### src/rtl/wb_port_arbiter_pkg.sv
// Shared types for the write-back port arbiter: request struct, grant source,
// and the one-hot helper used to build the pending-register mask.
package wb_port_arbiter_pkg;

  localparam int REG_W  = 5;
  localparam int DATA_W = 32;

  typedef struct packed {
    logic              we;
    logic [REG_W-1:0]  wreg;
    logic [DATA_W-1:0] data;
  } wb_req_t;

  typedef enum logic [1:0] {
    GNT_NONE,
    GNT_PIPE,
    GNT_AUX
  } gnt_src_e;

  function automatic logic [31:0] reg_onehot(input logic [REG_W-1:0] r);
    return 32'(1) << r;
  endfunction

endpackage

### src/rtl/wb_aux_fifo.sv
// DEPTH-entry synchronous FIFO for auxiliary write-back requests; exposes
// per-entry valid and destination so the top can form the pending mask.
module wb_aux_fifo
  import wb_port_arbiter_pkg::*;
#(
  parameter int DEPTH = 4
) (
  input  logic                        clk,
  input  logic                        reset,
  input  logic                        push_i,
  input  logic [REG_W-1:0]            push_reg_i,
  input  logic [DATA_W-1:0]           push_data_i,
  input  logic                        pop_i,
  output logic                        full_o,
  output logic                        empty_o,
  output wb_req_t                     head_o,
  output logic [DEPTH-1:0]            entry_valid_o,
  output logic [DEPTH-1:0][REG_W-1:0] entry_reg_o
);

  localparam int PTR_W = $clog2(DEPTH);

  logic [PTR_W-1:0]  wr_ptr_q, wr_ptr_d;
  logic [PTR_W-1:0]  rd_ptr_q, rd_ptr_d;
  logic [PTR_W:0]    count_q, count_d;
  logic [DEPTH-1:0]  valid_q, valid_d;
  logic [REG_W-1:0]  reg_q  [DEPTH];
  logic [DATA_W-1:0] data_q [DEPTH];
  logic              push_ok, pop_ok;

  assign full_o  = (count_q == (PTR_W+1)'(DEPTH));
  assign empty_o = (count_q == '0);
  assign push_ok = push_i & ~full_o;
  assign pop_ok  = pop_i & ~empty_o;

  // NOTE: every signal driven in always_comb gets a default first, so no path leaves it unassigned and no latch is inferred.
  always_comb begin
    wr_ptr_d = wr_ptr_q;
    rd_ptr_d = rd_ptr_q;
    count_d  = count_q;
    valid_d  = valid_q;
    if (push_ok) begin
      wr_ptr_d          = wr_ptr_q + PTR_W'(1);
      valid_d[wr_ptr_q] = 1'b1;
    end
    if (pop_ok) begin
      rd_ptr_d          = rd_ptr_q + PTR_W'(1);
      valid_d[rd_ptr_q] = 1'b0;
    end
    case ({push_ok, pop_ok})
      2'b10:   count_d = count_q + (PTR_W+1)'(1);
      2'b01:   count_d = count_q - (PTR_W+1)'(1);
      default: count_d = count_q;
    endcase
  end

  // NOTE: sequential state uses non-blocking assignments so all registers update together on the edge.
  always_ff @(posedge clk or posedge reset) begin
    if (reset) begin
      wr_ptr_q <= '0;
      rd_ptr_q <= '0;
      count_q  <= '0;
      valid_q  <= '0;
    end else begin
      wr_ptr_q <= wr_ptr_d;
      rd_ptr_q <= rd_ptr_d;
      count_q  <= count_d;
      valid_q  <= valid_d;
    end
  end

  // NOTE: the storage array has no reset; valid_q qualifies every use of its contents.
  always_ff @(posedge clk) begin
    if (push_ok) begin
      reg_q[wr_ptr_q]  <= push_reg_i;
      data_q[wr_ptr_q] <= push_data_i;
    end
  end

  assign head_o = '{we: ~empty_o, wreg: reg_q[rd_ptr_q], data: data_q[rd_ptr_q]};

  always_comb begin
    entry_valid_o = valid_q;
    for (int i = 0; i < DEPTH; i++) entry_reg_o[i] = reg_q[i];
  end

endmodule

### src/rtl/wb_port_arbiter.sv
// Register-file write-port arbiter: pipeline has priority, auxiliary writes queue
// and drain in idle slots or a forced slot. Optional stats under WB_ARB_STATS_EN.
module wb_port_arbiter
  import wb_port_arbiter_pkg::*;
#(
  parameter int DEPTH    = 4,
  parameter int MAX_WAIT = 8
) (
  input  logic              clk,
  input  logic              reset,
  input  logic              pipe_regwrite,
  input  logic [REG_W-1:0]  pipe_wrreg,
  input  logic [DATA_W-1:0] pipe_wrdata,
  output logic              pipe_stall,
  input  logic              aux_valid,
  output logic              aux_ready,
  input  logic [REG_W-1:0]  aux_wrreg,
  input  logic [DATA_W-1:0] aux_wrdata,
  output logic              rf_we,
  output logic [REG_W-1:0]  rf_wrreg,
  output logic [DATA_W-1:0] rf_wrdata,
  output logic [31:0]       aux_pending_mask
`ifdef WB_ARB_STATS_EN
  ,
  output logic [31:0]       stat_forced,
  output logic [31:0]       stat_full_cycles
`endif
);

  localparam int CNT_W = $clog2(MAX_WAIT + 1);

  logic                        fifo_full, fifo_empty, fifo_push, fifo_pop;
  wb_req_t                     fifo_head;
  logic [DEPTH-1:0]            entry_valid;
  logic [DEPTH-1:0][REG_W-1:0] entry_reg;
  gnt_src_e                    gnt;
  logic [CNT_W-1:0]            wait_cnt_q, wait_cnt_d;
  logic                        force_q, force_d;

  // Writes to r0 complete the handshake but are never queued.
  assign aux_ready = ~fifo_full;
  assign fifo_push = aux_valid & aux_ready & (aux_wrreg != '0);
  assign fifo_pop  = (gnt == GNT_AUX);

  wb_aux_fifo #(.DEPTH(DEPTH)) u_fifo (
    .clk          (clk),
    .reset        (reset),
    .push_i       (fifo_push),
    .push_reg_i   (aux_wrreg),
    .push_data_i  (aux_wrdata),
    .pop_i        (fifo_pop),
    .full_o       (fifo_full),
    .empty_o      (fifo_empty),
    .head_o       (fifo_head),
    .entry_valid_o(entry_valid),
    .entry_reg_o  (entry_reg)
  );

  always_comb begin
    gnt = GNT_NONE;
    if (force_q && !fifo_empty) gnt = GNT_AUX;
    else if (pipe_regwrite)     gnt = GNT_PIPE;
    else if (!fifo_empty)       gnt = GNT_AUX;
  end

  always_comb begin
    rf_we     = 1'b0;
    rf_wrreg  = '0;
    rf_wrdata = '0;
    case (gnt)
      GNT_PIPE: begin
        rf_we     = 1'b1;
        rf_wrreg  = pipe_wrreg;
        rf_wrdata = pipe_wrdata;
      end
      GNT_AUX: begin
        rf_we     = 1'b1;
        rf_wrreg  = fifo_head.wreg;
        rf_wrdata = fifo_head.data;
      end
      default: ;
    endcase
  end

  assign pipe_stall = pipe_regwrite & (gnt != GNT_PIPE);

  // Starvation: count pipeline wins over a waiting head, force one slot at MAX_WAIT.
  always_comb begin
    wait_cnt_d = '0;
    force_d    = 1'b0;
    if (gnt == GNT_PIPE && !fifo_empty) begin
      wait_cnt_d = wait_cnt_q + CNT_W'(1);
      force_d    = (wait_cnt_q == CNT_W'(MAX_WAIT - 1));
    end
  end

  always_ff @(posedge clk or posedge reset) begin
    if (reset) begin
      wait_cnt_q <= '0;
      force_q    <= 1'b0;
    end else begin
      wait_cnt_q <= wait_cnt_d;
      force_q    <= force_d;
    end
  end

  always_comb begin
    aux_pending_mask = '0;
    for (int i = 0; i < DEPTH; i++)
      if (entry_valid[i]) aux_pending_mask |= reg_onehot(entry_reg[i]);
  end

`ifdef WB_ARB_STATS_EN
  logic [31:0] stat_forced_q, stat_full_q;

  always_ff @(posedge clk or posedge reset) begin
    if (reset) begin
      stat_forced_q <= '0;
      stat_full_q   <= '0;
    end else begin
      if (force_q && !fifo_empty && stat_forced_q != '1) stat_forced_q <= stat_forced_q + 32'd1;
      if (aux_valid && !aux_ready && stat_full_q != '1) stat_full_q <= stat_full_q + 32'd1;
    end
  end

  assign stat_forced      = stat_forced_q;
  assign stat_full_cycles = stat_full_q;
`endif

endmodule

### config.mk
export PLATFORM = asap7
export DESIGN_NAME = wb_port_arbiter
export DESIGN_NICKNAME = d
export VERILOG_FILES = /design/src/rtl/wb_port_arbiter_pkg.sv /design/src/rtl/wb_aux_fifo.sv /design/src/rtl/wb_port_arbiter.sv
export SDC_FILE = /design/constraint.sdc
export NUM_CORES = 1
export LEC_CHECK = 0
export BUFFER_PORTS_ARGS = -buffer_cell BUFx4_ASAP7_75t_R
export CAP_MARGIN = 30
export CORE_ASPECT_RATIO = 0.7
export CORE_MARGIN = 1
export CORE_UTILIZATION = 29
export CORNER = WC
export CTS_CLUSTER_SIZE = 12
export DETAILED_ROUTE_END_ITERATION = 10
export PLACE_DENSITY = 0.47
export SETUP_SLACK_MARGIN = 5.0
export SLEW_MARGIN = 10
export SYNTH_ARGS = -nofsm -noshare
export SYNTH_HDL_FRONTEND = slang
export SYNTH_SLANG_ARGS = --single-unit
### constraint.sdc
# times in ps, capacitances in fF
create_clock -name clk -period 485 [get_ports clk]
set_clock_uncertainty 10 [all_clocks]
set_input_delay 97 -clock clk [delete_from_list [all_inputs] [get_ports clk]]
set_output_delay 97 -clock clk [all_outputs]
set_load 3 [all_outputs]
Word level (Yosys, flattened, before mapping)
Memories as Yosys holds them, arrays and structs flattened.
Index checks and enable logic that the tools add are counted.
{"block": "word_totals", "mem_bits_rw": 148, "output_inout_bits": 72, "word_cells": 71, "regBits": 16, "input_bits": 78, "mem_count": 2}
{"memory": "u_fifo.data_q", "words": 4, "width": 32, "rd": 1, "rd_ports_with_merged_regs": 0, "write_ports": 1, "line_no": "wb_aux_fifo.sv:28", "rtl": "logic [DATA_W-1:0] data_q [DEPTH];"}
{"memory": "u_fifo.reg_q", "words": 4, "width": 5, "rd": 5, "rd_ports_with_merged_regs": 0, "write_ports": 1, "line_no": "wb_aux_fifo.sv:27", "rtl": "logic [REG_W-1:0] reg_q [DEPTH];"}
{"block": "classes", "bitwise_logic": 13, "eq_ne": 7, "n_shift": 4, "reduce_logical": 9, "order_cmp": 4, "n_mux": 21, "add_sub_neg": 5}
{"operator": "$mux W32", "count": 4}
{"operator": "$shl A1 B5 Y32 const A", "count": 4}
{"operator": "$or A32 B32 Y32", "count": 3}
{"operator": "$pmux W32 S2", "count": 1}
{"operator": "$mux W4", "count": 3}
{"operator": "$pmux W5 S2", "count": 1}
{"operator": "$lt A2 B3 Y1 const B", "count": 2}
{"operator": "$mux W1", "count": 6}
{"operator": "$mux W2", "count": 3}
{"operator": "$pmux W3 S2", "count": 1}
{"operator": "$and A1 B1 Y1", "count": 5}
{"operator": "$reduce_bool A5 Y1", "count": 1}
{"operator": "$add A2 B1 Y2 const B", "count": 2}
{"operator": "$add A4 B1 Y4 const B", "count": 1}
{"operator": "$and A4 B4 Y4", "count": 1}
{"operator": "$demux W1 S2", "count": 2}
{"operator": "$eq A2 B1 Y1 const B", "count": 2}
{"operator": "$eq A2 B2 Y1 const B", "count": 2}
{"operator": "$eq A4 B3 Y1 const B", "count": 1}
{"operator": "$ge A2 B1 Y1 const B", "count": 2}
{"operator": "$logic_and A1 B1 Y1", "count": 4}
{"operator": "$not A4 Y4", "count": 1}
{"operator": "$or A4 B4 Y4", "count": 1}
{"operator": "$add A3 B1 Y3 const B", "count": 1}
{"operator": "other kinds (8)", "count": 9}

Depth between registers and ports, before layout
Gate-level depths: netlist (run 1).
{"block": "logic_depth", "word_depth": 8, "depth_mapped": 8, "mapped_depth_nobuf": 5}

Modules after synthesis
From an unflattened synthesis (run 1), not the netlist that was laid out.
{"block": "hier_totals", "hier_cells": 1107, "area_unflattened_um2": 135.404}
{"module": "wb_aux_fifo", "cells_per_inst": 841, "instances": 1, "seq_area_each_um2": 47.327, "area_per_inst_um2": 106.901}
{"module": "wb_port_arbiter", "cells_per_inst": 266, "instances": 1, "seq_area_each_um2": 1.895, "area_per_inst_um2": 28.504}

Worst setup path after synthesis (run 1)
Ideal clock, no wire load.
{"block": "synth_path", "kind": "reg2out", "start": "register u_fifo.rd_ptr_q[0]", "end": "output port rf_wrdata[24]", "stages_incl_launch_ff": 8, "arrival_ps": 383.3, "path_slack_ps": -5.3, "required_ps": 378.0, "n_path_buf": 3, "cell_sequence": "DFFASRHQNx1 -> BUFx2 -> BUFx2 -> BUFx2 -> NAND2x1 -> OA211x2 -> OA21x2 -> AO21x1"}
{"block": "synth_between", "elab_chain_len": 2}
{"element": "start: declaration", "line_no": "wb_aux_fifo.sv:24", "rtl": "logic [PTR_W-1:0] rd_ptr_q, rd_ptr_d;"}
{"element": "start signal: assignment", "line_no": "wb_aux_fifo.sv:66", "rtl": "rd_ptr_q <= rd_ptr_d;"}
{"element": "$mem_v2 Z4 W32"}
{"element": "$pmux W32 S2", "line_no": "wb_port_arbiter.sv:70", "rtl": "case (gnt)"}
{"element": "end: declaration", "line_no": "wb_port_arbiter.sv:21", "rtl": "output logic [DATA_W-1:0] rf_wrdata,"}
Every way passes these cells.

Final worst setup path (run 1)
{"block": "layout_path", "start": "register u_fifo.rd_ptr_q[0]", "end": "output port rf_wrdata[29]"}
Same word-level chain as after synthesis.

==> results of run 1 <==
synth_stat cells, drive strengths merged:
cell type and number:
AND4 7, TIEHI 1, AOI21 1, NAND3 3
OA21 71, OAI21 1, BUF 80, XOR2 2
DFFHQN 148, AND3 74, AO21 158, XNOR2 7
AND2 44, AO32 37, AO221 22, NOR2 82
OR3 7, NAND2 110, OR5 1, OR2 6
INV 96, DFFASRHQN 16, AO33 1, AOI22 2
OA211 75
layout by cell type, fill, tap and decap left out, types with 7 or more instances in the layout:
cell / synthesis / layout
AND3x1: 74 / 56
AO32x1: 37 / 37
BUFx6f: 7 / 86
AO21x2: 8 / 8
AND2x2: 44 / 35
OR3x1: 7 / 7
TIEHIx1: 1 / 16
DFFHQNx1: 148 / 147
BUFx2: 61 / 52
BUFx12f: 2 / 11
XNOR2x2: 7 / 7
OA211x2: 75 / 75
BUFx3: 8 / 26
AO21x1: 150 / 150
BUFx16f: 0 / 16
OA21x2: 71 / 71
NOR2x1: 82 / 80
AO221x1: 22 / 22
BUFx4: 0 / 89
NAND2x1: 110 / 106
AND3x2: 0 / 12
AND2x4: 0 / 9
INVx1: 96 / 90
DFFASRHQNx1: 16 / 16
cells by family (layout without fill, tap and decap cells):
group / Yosys count / in the layout / share of synthesized area, %
XOR/XNOR: 9 / 9 / 1.11
other: 1 / 16 / 0.0337
buffers and inverters: 176 / 398 / 8.58
AO/OA/AOI/OAI: 368 / 368 / 29.4
flip-flops: 164 / 164 / 38.0
AND/OR/NAND/NOR: 334 / 334 / 22.9
worst register-to-register path, stage by stage (launching register included):
cell and delay (ps):
DFFASRHQNx1 95, BUFx3 39, BUFx2 34, NAND2x2 19, OA211x2 64, AND3x2 71, BUFx5 65, NOR2x1 25
AO21x1 35
metrics by stage:
| step | std cells | cell area [sq um] | TNS [ps] |
|---|---|---|---|
| 2_1_floorplan | 1067 | 130 | 0 |
| 3_3_place_gp | 1374 | 151 | -273 |
| 3_5_place_dp | 1374 | 151 | -673 |
| 4_1_cts | 1445 | 166 | -6670 |
| 5_1_grt | 1452 | 169 | -7461 |
| 6_report | 1452 | 169 | -6373 |
routing by layer:
layer | up-vias | global-route usage, %
M7 | - | 0
M6 | 0 | 0
M5 | 0 | 2.08
M4 | 142 | 3.07
M3 | 718 | 14.3
M2 | 5743 | 20.0
M1 | 4088 | -
registers in the layout, indices dropped and copies added (netlist names):
signal,cells
force_q,1
wait_cnt_q,4
u_fifo.count_q,3
u_fifo.wr_ptr_q,2
u_fifo.data_q,128
u_fifo.reg_q,20
u_fifo.entry_valid_o,4
u_fifo.rd_ptr_q,2
report_power, final:
group / internal [W] / leakage (nW) / switching (W) / total, W
Combinational: 0.000720 / 1600 / 0.000581 / 0.00130
Sequential: 0.000599 / 491 / 0.000114 / 0.000714
Clock: 0.000227 / 151 / 0.000141 / 0.000367
worst max path at each step:
stage / end / cells after the start
2_1_floorplan: rf_wrdata[24] / 7
5_1_grt: rf_wrdata[26] / 7
3_3_place_gp: rf_wrdata[16] / 7
3_5_place_dp: u_fifo.data_q[1][2] / 6
4_1_cts: rf_wrdata[16] / 7
6_report: rf_wrdata[29] / 7
timing repair:
item | 4_1_cts | 5_1_grt
gates resized for setup | 178 | 53
setup buffers | 37 | 7
setup endpoints to repair | 71 | 162
cloned | 2 | 3
pin swaps | 46 | 10
layout make-up:
| class | instances | area [sq um] |
|---|---|---|
| fill | 2225 | 274 |
| multi-input combinational | 711 | 71.0 |
| sequential | 164 | 49.2 |
| timing repair buffer | 270 | 31.4 |
| clock buffer | 23 | 6.42 |
| tap | 163 | 4.75 |
| inverter | 96 | 4.29 |
| clock inverter | 9 | 0.802 |
| tie | 16 | 0.700 |
==> out/metrics.cfg, run 1 <==
[placed_design]
port_buffers = 149
pre_cts_slack_ps = -12.8
gp_congestion = 0.587
place_hpwl_mm = 2.49

[clock_tree]
ctsHoldBuffers = 0
cts_tree = done
numCtsBuffers = 17
cts_root_buf = BUFx8
clock_sinks = 164
clkTransAtPathRegs_ps = 20
htreeDepth = 4
clk_latency_ps = 115
clockBufferDepth = 2

[route]
ant_nets = 0
wl_m3_mm = 1.54
m2_length_mm = 1.57
drtPass1Iterations = 4
via_count = 10700
m4WireLength_microns = 375
drc = 0
post_drt_wl_per_cell_microns = 2.49
via_per_inst = 7.36
top_layer_used = M5
wl_mm = 3.61
drt_iter0_drc = 284

[sta]
fin_crit_sh_pct = 125
setup_violations = 69
holdWs_ps = 20.4
rsz0062_at_grt = true
tightest_slew_ps = 232
slew_viol_final = 0
fin_crit_ps = 606
setup_ws_ps = -121
finalHoldViolCount = 0
relSlewSlack_pct = 27.5
fmax_mhz = 1650

[setup_path]
path_common_cell = BUFx6f
critPathTopFamily = buffers and inverters
cp.buffers_inverters = 3
max_stage_delay_ps = 99
crit_path_end_kind = primary output
worst_ep_arrival_time_ps = 499
worstReg2RegEnd = u_fifo.data_q[0][15]
start_kind = flop
crit_chain = BUFx6f -> BUFx6f -> NAND2x1 -> OA211x2 -> OA21x2 -> AO21x1 -> BUFx4
worstSetupPathType = reg2out
cp.required_ps = 378
crit_path_max_fanout = 17
ff2ff_setup_slack_ps = 18
cp-startpoint = u_fifo.rd_ptr_q[0]
reg2regPathDepth = 8
slowest_stage = DFFASRHQNx1
r2r-start = u_fifo.count_q[1]

[layout]
syn2layout_area_growth_pct = 30.1
n_antenna_cell = 0
drive_gt1_share_pct = 42.6
fin_util_pct = 38.1
nets = 1354

[min_path]
min_delay_path_depth = 2
hold_path_startpoint = aux_wrdata[24]
hold_path.class = in2reg
whs_endpoint = u_fifo.data_q[0][24]

[floorplan]
start_util_pct = 29.3
ios = 150
core_area_sq_um = 443
die_x_microns = 27.3
die-area_sq_um = 537
rows = 65
fp.dieH_microns = 19.7

[synthesis]
synth_area_leaders = DFFHQNx1 33%, AO21x1 10%, NAND2x1 7.4%
ys_warn_count = 1
ys_ff_latch = 164
syn_area_per_cell_sq_um = 0.123
yosysUniqueCellTypes = 31
yosys.area.top_type = DFFHQNx1
syn_area_sq_um = 130
syn-instance-count = 1052
yosysSeqAreaShare_pct = 38.0
synth_top_area_share_pct = 33.3

[power_and_ir_drop]
power_density_nw_per_um2 = 14100
ir_drop_mv = 3.22
finalPower_w = 0.00238
leakagePower_nw = 2240

[global_routing]
track_usage_pct = 8.03
gr-total-overflow = 0
grt_pass1_wl_mm = 5.35
grt_pass1_vias = 9628
grt_max_degree = 39

[flow_run]
drv_cap = 0

[run_status]
violations = negative setup slack
outcome = complete, but fails checks

(Power assumes the default switching activity.)
==> run 2, diff against run 1 <==
--- a/config.mk
+++ b/config.mk
@@ -14,6 +14,7 @@
 export CTS_CLUSTER_SIZE = 12
 export DETAILED_ROUTE_END_ITERATION = 10
 export PLACE_DENSITY = 0.47
+export RECOVER_POWER = 25
 export SETUP_SLACK_MARGIN = 5.0
 export SLEW_MARGIN = 10
 export SYNTH_ARGS = -nofsm -noshare
==> run 2 against run 1 <==
The run still ends with negative setup slack unresolved. Critical endpoint unchanged. Largest cell class unchanged. Highest routed layer is now M6. Routed wire length down 0.19%. Global-route usage stayed put. Die area unchanged.
==> out/metrics.cfg, run 2 (synthesis gave the netlist of run 1 again) <==
[setup_path]
crit_path_max_fanout = 17  ; unchanged
r2r-start = u_fifo.count_q[1]
crit_path_end_kind = primary output
worst_ep_arrival_time_ps = 500  ; about the same
start_kind = flop
ff2ff_setup_slack_ps = -8  ; -26 ps
reg2regPathDepth = 7  ; -1
worstReg2RegEnd = u_fifo.data_q[1][25]
cp.required_ps = 378  ; about the same
worstSetupPathType = reg2out

[route]
drt_iter0_drc = 269  ; -5.3%
post_drt_wl_per_cell_microns = 2.48  ; -0.19%
ant_nets = 0  ; unchanged
drtPass1Iterations = 4  ; unchanged
via_per_inst = 7.33  ; -0.42%
via_count = 10600  ; -0.42%
drc = 0  ; unchanged
wl_mm = 3.60  ; -0.19%

[floorplan]
core_area_sq_um = 443  ; unchanged
rows = 65  ; unchanged
start_util_pct = 29.3  ; unchanged
die-area_sq_um = 537  ; unchanged
die_x_microns = 27.3  ; unchanged
ios = 150  ; unchanged
fp.dieH_microns = 19.7  ; unchanged

[sta]
setup_violations = 81  ; +17%
relSlewSlack_pct = 27.6  ; +0.083 points
fin_crit_sh_pct = 125  ; about the same
fmax_mhz = 1650  ; about the same
fin_crit_ps = 607  ; +0.567 ps
finalHoldViolCount = 0  ; unchanged
tightest_slew_ps = 232  ; -0.266 ps
slew_viol_final = 0  ; unchanged
setup_ws_ps = -122  ; -0.567 ps
rsz0062_at_grt = true

[global_routing]
grt_pass1_vias = 9628  ; unchanged
track_usage_pct = 8.03  ; unchanged
gr-total-overflow = 0  ; unchanged
grt_pass1_wl_mm = 5.35  ; unchanged
grt_max_degree = 39  ; unchanged

[placed_design]
place_hpwl_mm = 2.49  ; unchanged
dpl_cell_area_sq_um = 151  ; unchanged
gp_congestion = 0.587  ; unchanged
dp.cells = 1374  ; unchanged
port_buffers = 149  ; unchanged

[layout]
design_area_sq_um = 168  ; -0.33%
syn2layout_area_growth_pct = 29.7
final_cell_mix = 150 x AO21x1, 147 x DFFHQNx1, 107 x NAND2x1
top_regs = u_fifo.data_q: 128 flops, u_fifo.reg_q: 20 flops
n_antenna_cell = 0  ; unchanged
drive_gt1_share_pct = 42.4  ; -0.23 points
fin_cells = 1452  ; unchanged
largest_reg_flops = 128  ; unchanged
nets = 1354  ; unchanged
final_common_cell = AO21x1
regMostFlops = u_fifo.data_q

[power_and_ir_drop]
leakagePower_nw = 2230  ; -0.57%
power_density_nw_per_um2 = 14100  ; about the same
p_int_w = 0.00154  ; -0.28%
p_clk_share_pct = 15.5  ; about the same
ir_drop_mv = 3.21  ; -0.13%
p_seq_share_pct = 30.0  ; about the same
p_comb_share_pct = 54.5  ; about the same
p_sw_share_pct = 35.1  ; about the same
switchingPower_w = 0.000834  ; -0.33%

[clock_tree]
ctsHoldBuffers = 0  ; unchanged
cts_tree = done
clockBufferDepth = 2  ; unchanged
htreeDepth = 4  ; unchanged
numCtsBuffers = 17  ; unchanged
clk_latency_ps = 115  ; about the same
clkTransAtPathRegs_ps = 20  ; about the same
cts_root_buf = BUFx8
clock_sinks = 164  ; unchanged

[run_status]
violations = negative setup slack
outcome = complete, but fails checks

[min_path]
hold_path.class = in2reg
whs_endpoint = u_fifo.data_q[0][24]
hold_path_startpoint = aux_wrdata[24]
min_delay_path_depth = 2  ; unchanged

[flow_run]
drv_cap = 0  ; unchanged

run 2: cell types whose count changed in the layout (fill, tap and decap cells not counted):
cell     change
BUFx6f       -4
NAND3x2      -1
AND2x4       -1
NAND2x1      +1
AND2x2       +1
AND3x1       +1
NAND3x1      +1
AND3x2       -1
NAND2x2      -1
BUFx2        +4
run 2: critical path: stages, from the launching register on:
cell and delay, ps:
DFFASRHQNx1 98, BUFx6f 49, BUFx6f 45, NAND2x1 17
OA211x2 54, OA21x2 38, AO21x1 33, BUFx4 43
run 2: cell type report:
type                            count  area, sq um
Clock buffer                       23         6.42
Multi-Input combinational cell    711         70.8
Sequential cell                   164         49.2
Timing Repair Buffer              270         31.2
Inverter                           96         4.29
Tie cell                           16        0.700
Clock inverter                      9        0.802
Tap cell                          163         4.75
Fill cell                        2233          274
run 2: through the flow:
stage	setup TNS [ps]	total power (W)	utilization, %	worst slack, ps	hold slack, ps
after detailed placement	-673	0.00186	34.1	-12.8	86.2
final	-6393	0.00238	38.0	-122	20.7
after floorplan	0	0.00160	-	8.55	78.2
after global placement	-273	0.00186	34.1	-8.17	86.4
after CTS	-6670	0.00235	37.6	-127	15.6
after global routing	-8132	0.00246	38.0	-141	14.1
run 2: power by group through the flow:
stage / registers (W) / logic [W] / clock network, W
2_1_floorplan: 0.000707 / 0.000891 / 0
3_3_place_gp: 0.000730 / 0.00113 / 0
3_5_place_dp: 0.000729 / 0.00113 / 0
4_1_cts: 0.000713 / 0.00127 / 0.000372
5_1_grt: 0.000723 / 0.00136 / 0.000385
6_report: 0.000713 / 0.00130 / 0.000367
run 2: repair_timing:
action,in CTS,in global routing
resized for setup,178,53
endpoints found under the setup margin,71,162
pin swaps,46,10
setup buffers,37,7
gates cloned,2,3
run 2: how the worst max path moves through the flow:
stage	slack [ps]	to	start
after CTS	-127	rf_wrdata[16]	u_fifo.rd_ptr_q[0]
final	-122	rf_wrdata[29]	u_fifo.rd_ptr_q[0]
after global routing	-141	rf_wrdata[26]	u_fifo.rd_ptr_q[0]
after global placement	-8	rf_wrdata[16]	u_fifo.rd_ptr_q[0]
after detailed placement	-13	u_fifo.data_q[1][2]	aux_wrreg[4]
after floorplan	9	rf_wrdata[24]	u_fifo.rd_ptr_q[0]
run 2: layer usage:
metal	share of wire [%]	wire (microns)	track usage, %
M2	44	1590	20.0
M3	43	1530	14.3
M4	10	359	3.07
M5	3.3	120	2.08
M6	0.055	2	0
M7	0	0	0
==> run 3, diff against run 2 <==
--- a/config.mk
+++ b/config.mk
@@ -7,13 +7,15 @@
 export LEC_CHECK = 0
 export BUFFER_PORTS_ARGS = -buffer_cell BUFx4_ASAP7_75t_R
 export CAP_MARGIN = 30
+export CELL_PAD_IN_SITES_DETAIL_PLACEMENT = 0
+export CELL_PAD_IN_SITES_GLOBAL_PLACEMENT = 1
 export CORE_ASPECT_RATIO = 0.7
 export CORE_MARGIN = 1
 export CORE_UTILIZATION = 29
 export CORNER = WC
 export CTS_CLUSTER_SIZE = 12
 export DETAILED_ROUTE_END_ITERATION = 10
-export PLACE_DENSITY = 0.47
+export PLACE_DENSITY = 0.57
 export RECOVER_POWER = 25
 export SETUP_SLACK_MARGIN = 5.0
 export SLEW_MARGIN = 10
==> run 3 against run 2 <==
The flow still finishes with violations (negative setup slack). Hold slack worse by 5.0 ps. Via count is 0.39% higher. Fmax is 1.3% higher. Count of clock-buffer cells in the layout is 1 higher. Largest power group unchanged. Critical path depth is 1 higher. Flip-flop and latch count stayed put. Global-route usage is 0.16 points lower. Combinational power hardly changed. Utilization is 0.092 points higher. Highest routed layer unchanged. First-iteration DRC count stayed put. Routed wire length is 2.0% higher.
==> out/metrics.cfg, run 3 (synthesis gave the netlist of run 1 again) <==
[run_status]
violations = negative setup slack
outcome = complete, but fails checks

[route]
wl_m3_mm = 1.57  ; +2.2%
wl_mm = 3.68  ; +2.0%
drt_iter0_drc = 269  ; unchanged
m4WireLength_microns = 328  ; -8.6%
ant_nets = 0  ; unchanged
top_layer_used = M6
via_count = 10700  ; +0.39%
post_drt_wl_per_cell_microns = 2.53  ; +2.0%
m2_length_mm = 1.66  ; +4.5%
drtPass1Iterations = 4  ; unchanged
drc = 0  ; unchanged
via_per_inst = 7.36  ; +0.39%

[sta]
relSlewSlack_pct = 27.7  ; +0.13 points
slew_viol_final = 0  ; unchanged
fin_crit_ps = 599  ; -7.85 ps
setup_violations = 71  ; -12%
rsz0062_at_grt = true
fin_tns_setup_ps = -6062  ; +331 ps
setup_ws_ps = -114  ; +7.85 ps
fin_crit_sh_pct = 123  ; -1.6 points
fmax_mhz = 1670  ; +1.3%
finalHoldViolCount = 0  ; unchanged
tightest_slew_ps = 231  ; -0.404 ps

[floorplan]
rows = 65  ; unchanged
start_util_pct = 29.3  ; unchanged
ios = 150  ; unchanged
fp.dieH_microns = 19.7  ; unchanged
die-area_sq_um = 537  ; unchanged
core_area_sq_um = 443  ; unchanged
die_x_microns = 27.3  ; unchanged

[layout]
drive_gt1_share_pct = 41.8  ; -0.54 points
final_common_cell = AO21x1
top_regs = u_fifo.data_q: 128 flops, u_fifo.reg_q: 20 flops
regMostFlops = u_fifo.data_q
largest_reg_flops = 128  ; unchanged
syn2layout_area_growth_pct = 30.0
nets = 1354  ; unchanged
n_antenna_cell = 0  ; unchanged
final_cell_mix = 150 x AO21x1, 148 x DFFHQNx1, 110 x NAND2x1

[global_routing]
grt_pass1_vias = 9431  ; -2.0%
grt_pass1_wl_mm = 5.22  ; -2.5%
track_usage_pct = 7.86  ; -0.16 points
grt_max_degree = 41  ; +5.1%
gr-total-overflow = 0  ; unchanged

[clock_tree]
cts_root_buf = BUFx8
clock_sinks = 164  ; unchanged
clockBufferDepth = 2  ; unchanged
cts_tree = done
htreeDepth = 4  ; unchanged
clk_latency_ps = 117  ; +2 ps
clkTransAtPathRegs_ps = 20  ; about the same
numCtsBuffers = 17  ; unchanged

[placed_design]
place_hpwl_mm = 2.51  ; +0.69%
gp_congestion = 0.578  ; -1.4%
port_buffers = 149  ; unchanged
pre_cts_slack_ps = -10.5  ; +2.29 ps

[power_and_ir_drop]
leakagePower_nw = 2230  ; -0.17%
ir_drop_mv = 3.32  ; +3.5%
power_density_nw_per_um2 = 14200  ; +0.16%

[setup_path]
start_kind = flop
crit_path_end_kind = primary output
worst_ep_arrival_time_ps = 492  ; -8 ps
worstSetupPathType = reg2out
crit_path_max_fanout = 7  ; -10
cp.required_ps = 378  ; about the same

[flow_run]
drv_cap = 0  ; unchanged

[min_path]
hold_path.class = in2reg

==> run 3: metrics by stage <==
| step | utilization, % | total power (W) | hold WS (ps) | std cells | area, sq um |
|---|---|---|---|---|---|
| final | 38.1 | 0.00239 | 15.7 | 1452 | 169 |
| after global routing | 38.1 | 0.00247 | 11.9 | 1452 | 169 |
| after CTS | 37.3 | 0.00233 | 15.7 | 1435 | 165 |
| after detailed placement | 34.0 | 0.00185 | 85.9 | 1369 | 150 |
| after global placement | 34.0 | 0.00185 | 84.8 | 1369 | 150 |
| after floorplan | - | 0.00160 | 78.2 | 1067 | 130 |
==> run 3: layer usage <==
layer  up-vias  global-route usage, %
M1        4088                      -
M2        5841                   20.0
M3         623                   13.7
M4         132                   2.90
M5           4                   2.03
M6           0                      0
M7           -                      0
==> run 3: what timing repair did <==
item,4_1_cts,5_1_grt
pin swaps,42,17
setup endpoints to repair,71,128
setup buffers,34,4
hold buffers,0,0
gates resized for setup,168,54
cloned,0,13
==> run 3: worst paths after layout <==
kind                       slack [ps]  cells past startpoint                   end                 from
min in group asynchronous          44                      2               force_q                reset
min reg2reg                        86                      2   u_fifo.data_q[3][9]  u_fifo.data_q[3][9]
max in group asynchronous         363                      2    u_fifo.rd_ptr_q[1]                reset
min                                16                      2  u_fifo.data_q[2][15]       aux_wrdata[15]
max                              -114                      8           rf_wrreg[2]   u_fifo.rd_ptr_q[0]
max reg2reg                        23                      8    u_fifo.reg_q[2][2]    u_fifo.count_q[0]
==> run 3: cell type report <==
type                       instances  area, sq um
tap                              163         4.75
multi-input combinational        711         70.9
tie                               16        0.700
clock buffer                      24         6.49
fill                            2212          274
sequential                       164         49.2
clock inverter                     8        0.933
inverter                          96         4.27
timing repair buffer             270         31.2
==> run 3: worst max-delay path: stages (launching register included) <==
cell and delay [ps]:
DFFASRHQNx1 86, BUFx6f 36, BUFx6f 35, BUFx12f 31, NAND2x1 13, OA211x2 55, OA21x2 40, AO21x1 34
BUFx4 44
==> run 3: power breakdown <==
part           switching (W)  total (W)  internal (W)
sequential          0.000112   0.000711      0.000599
clock               0.000140   0.000368      0.000228
combinational       0.000588    0.00131      0.000719
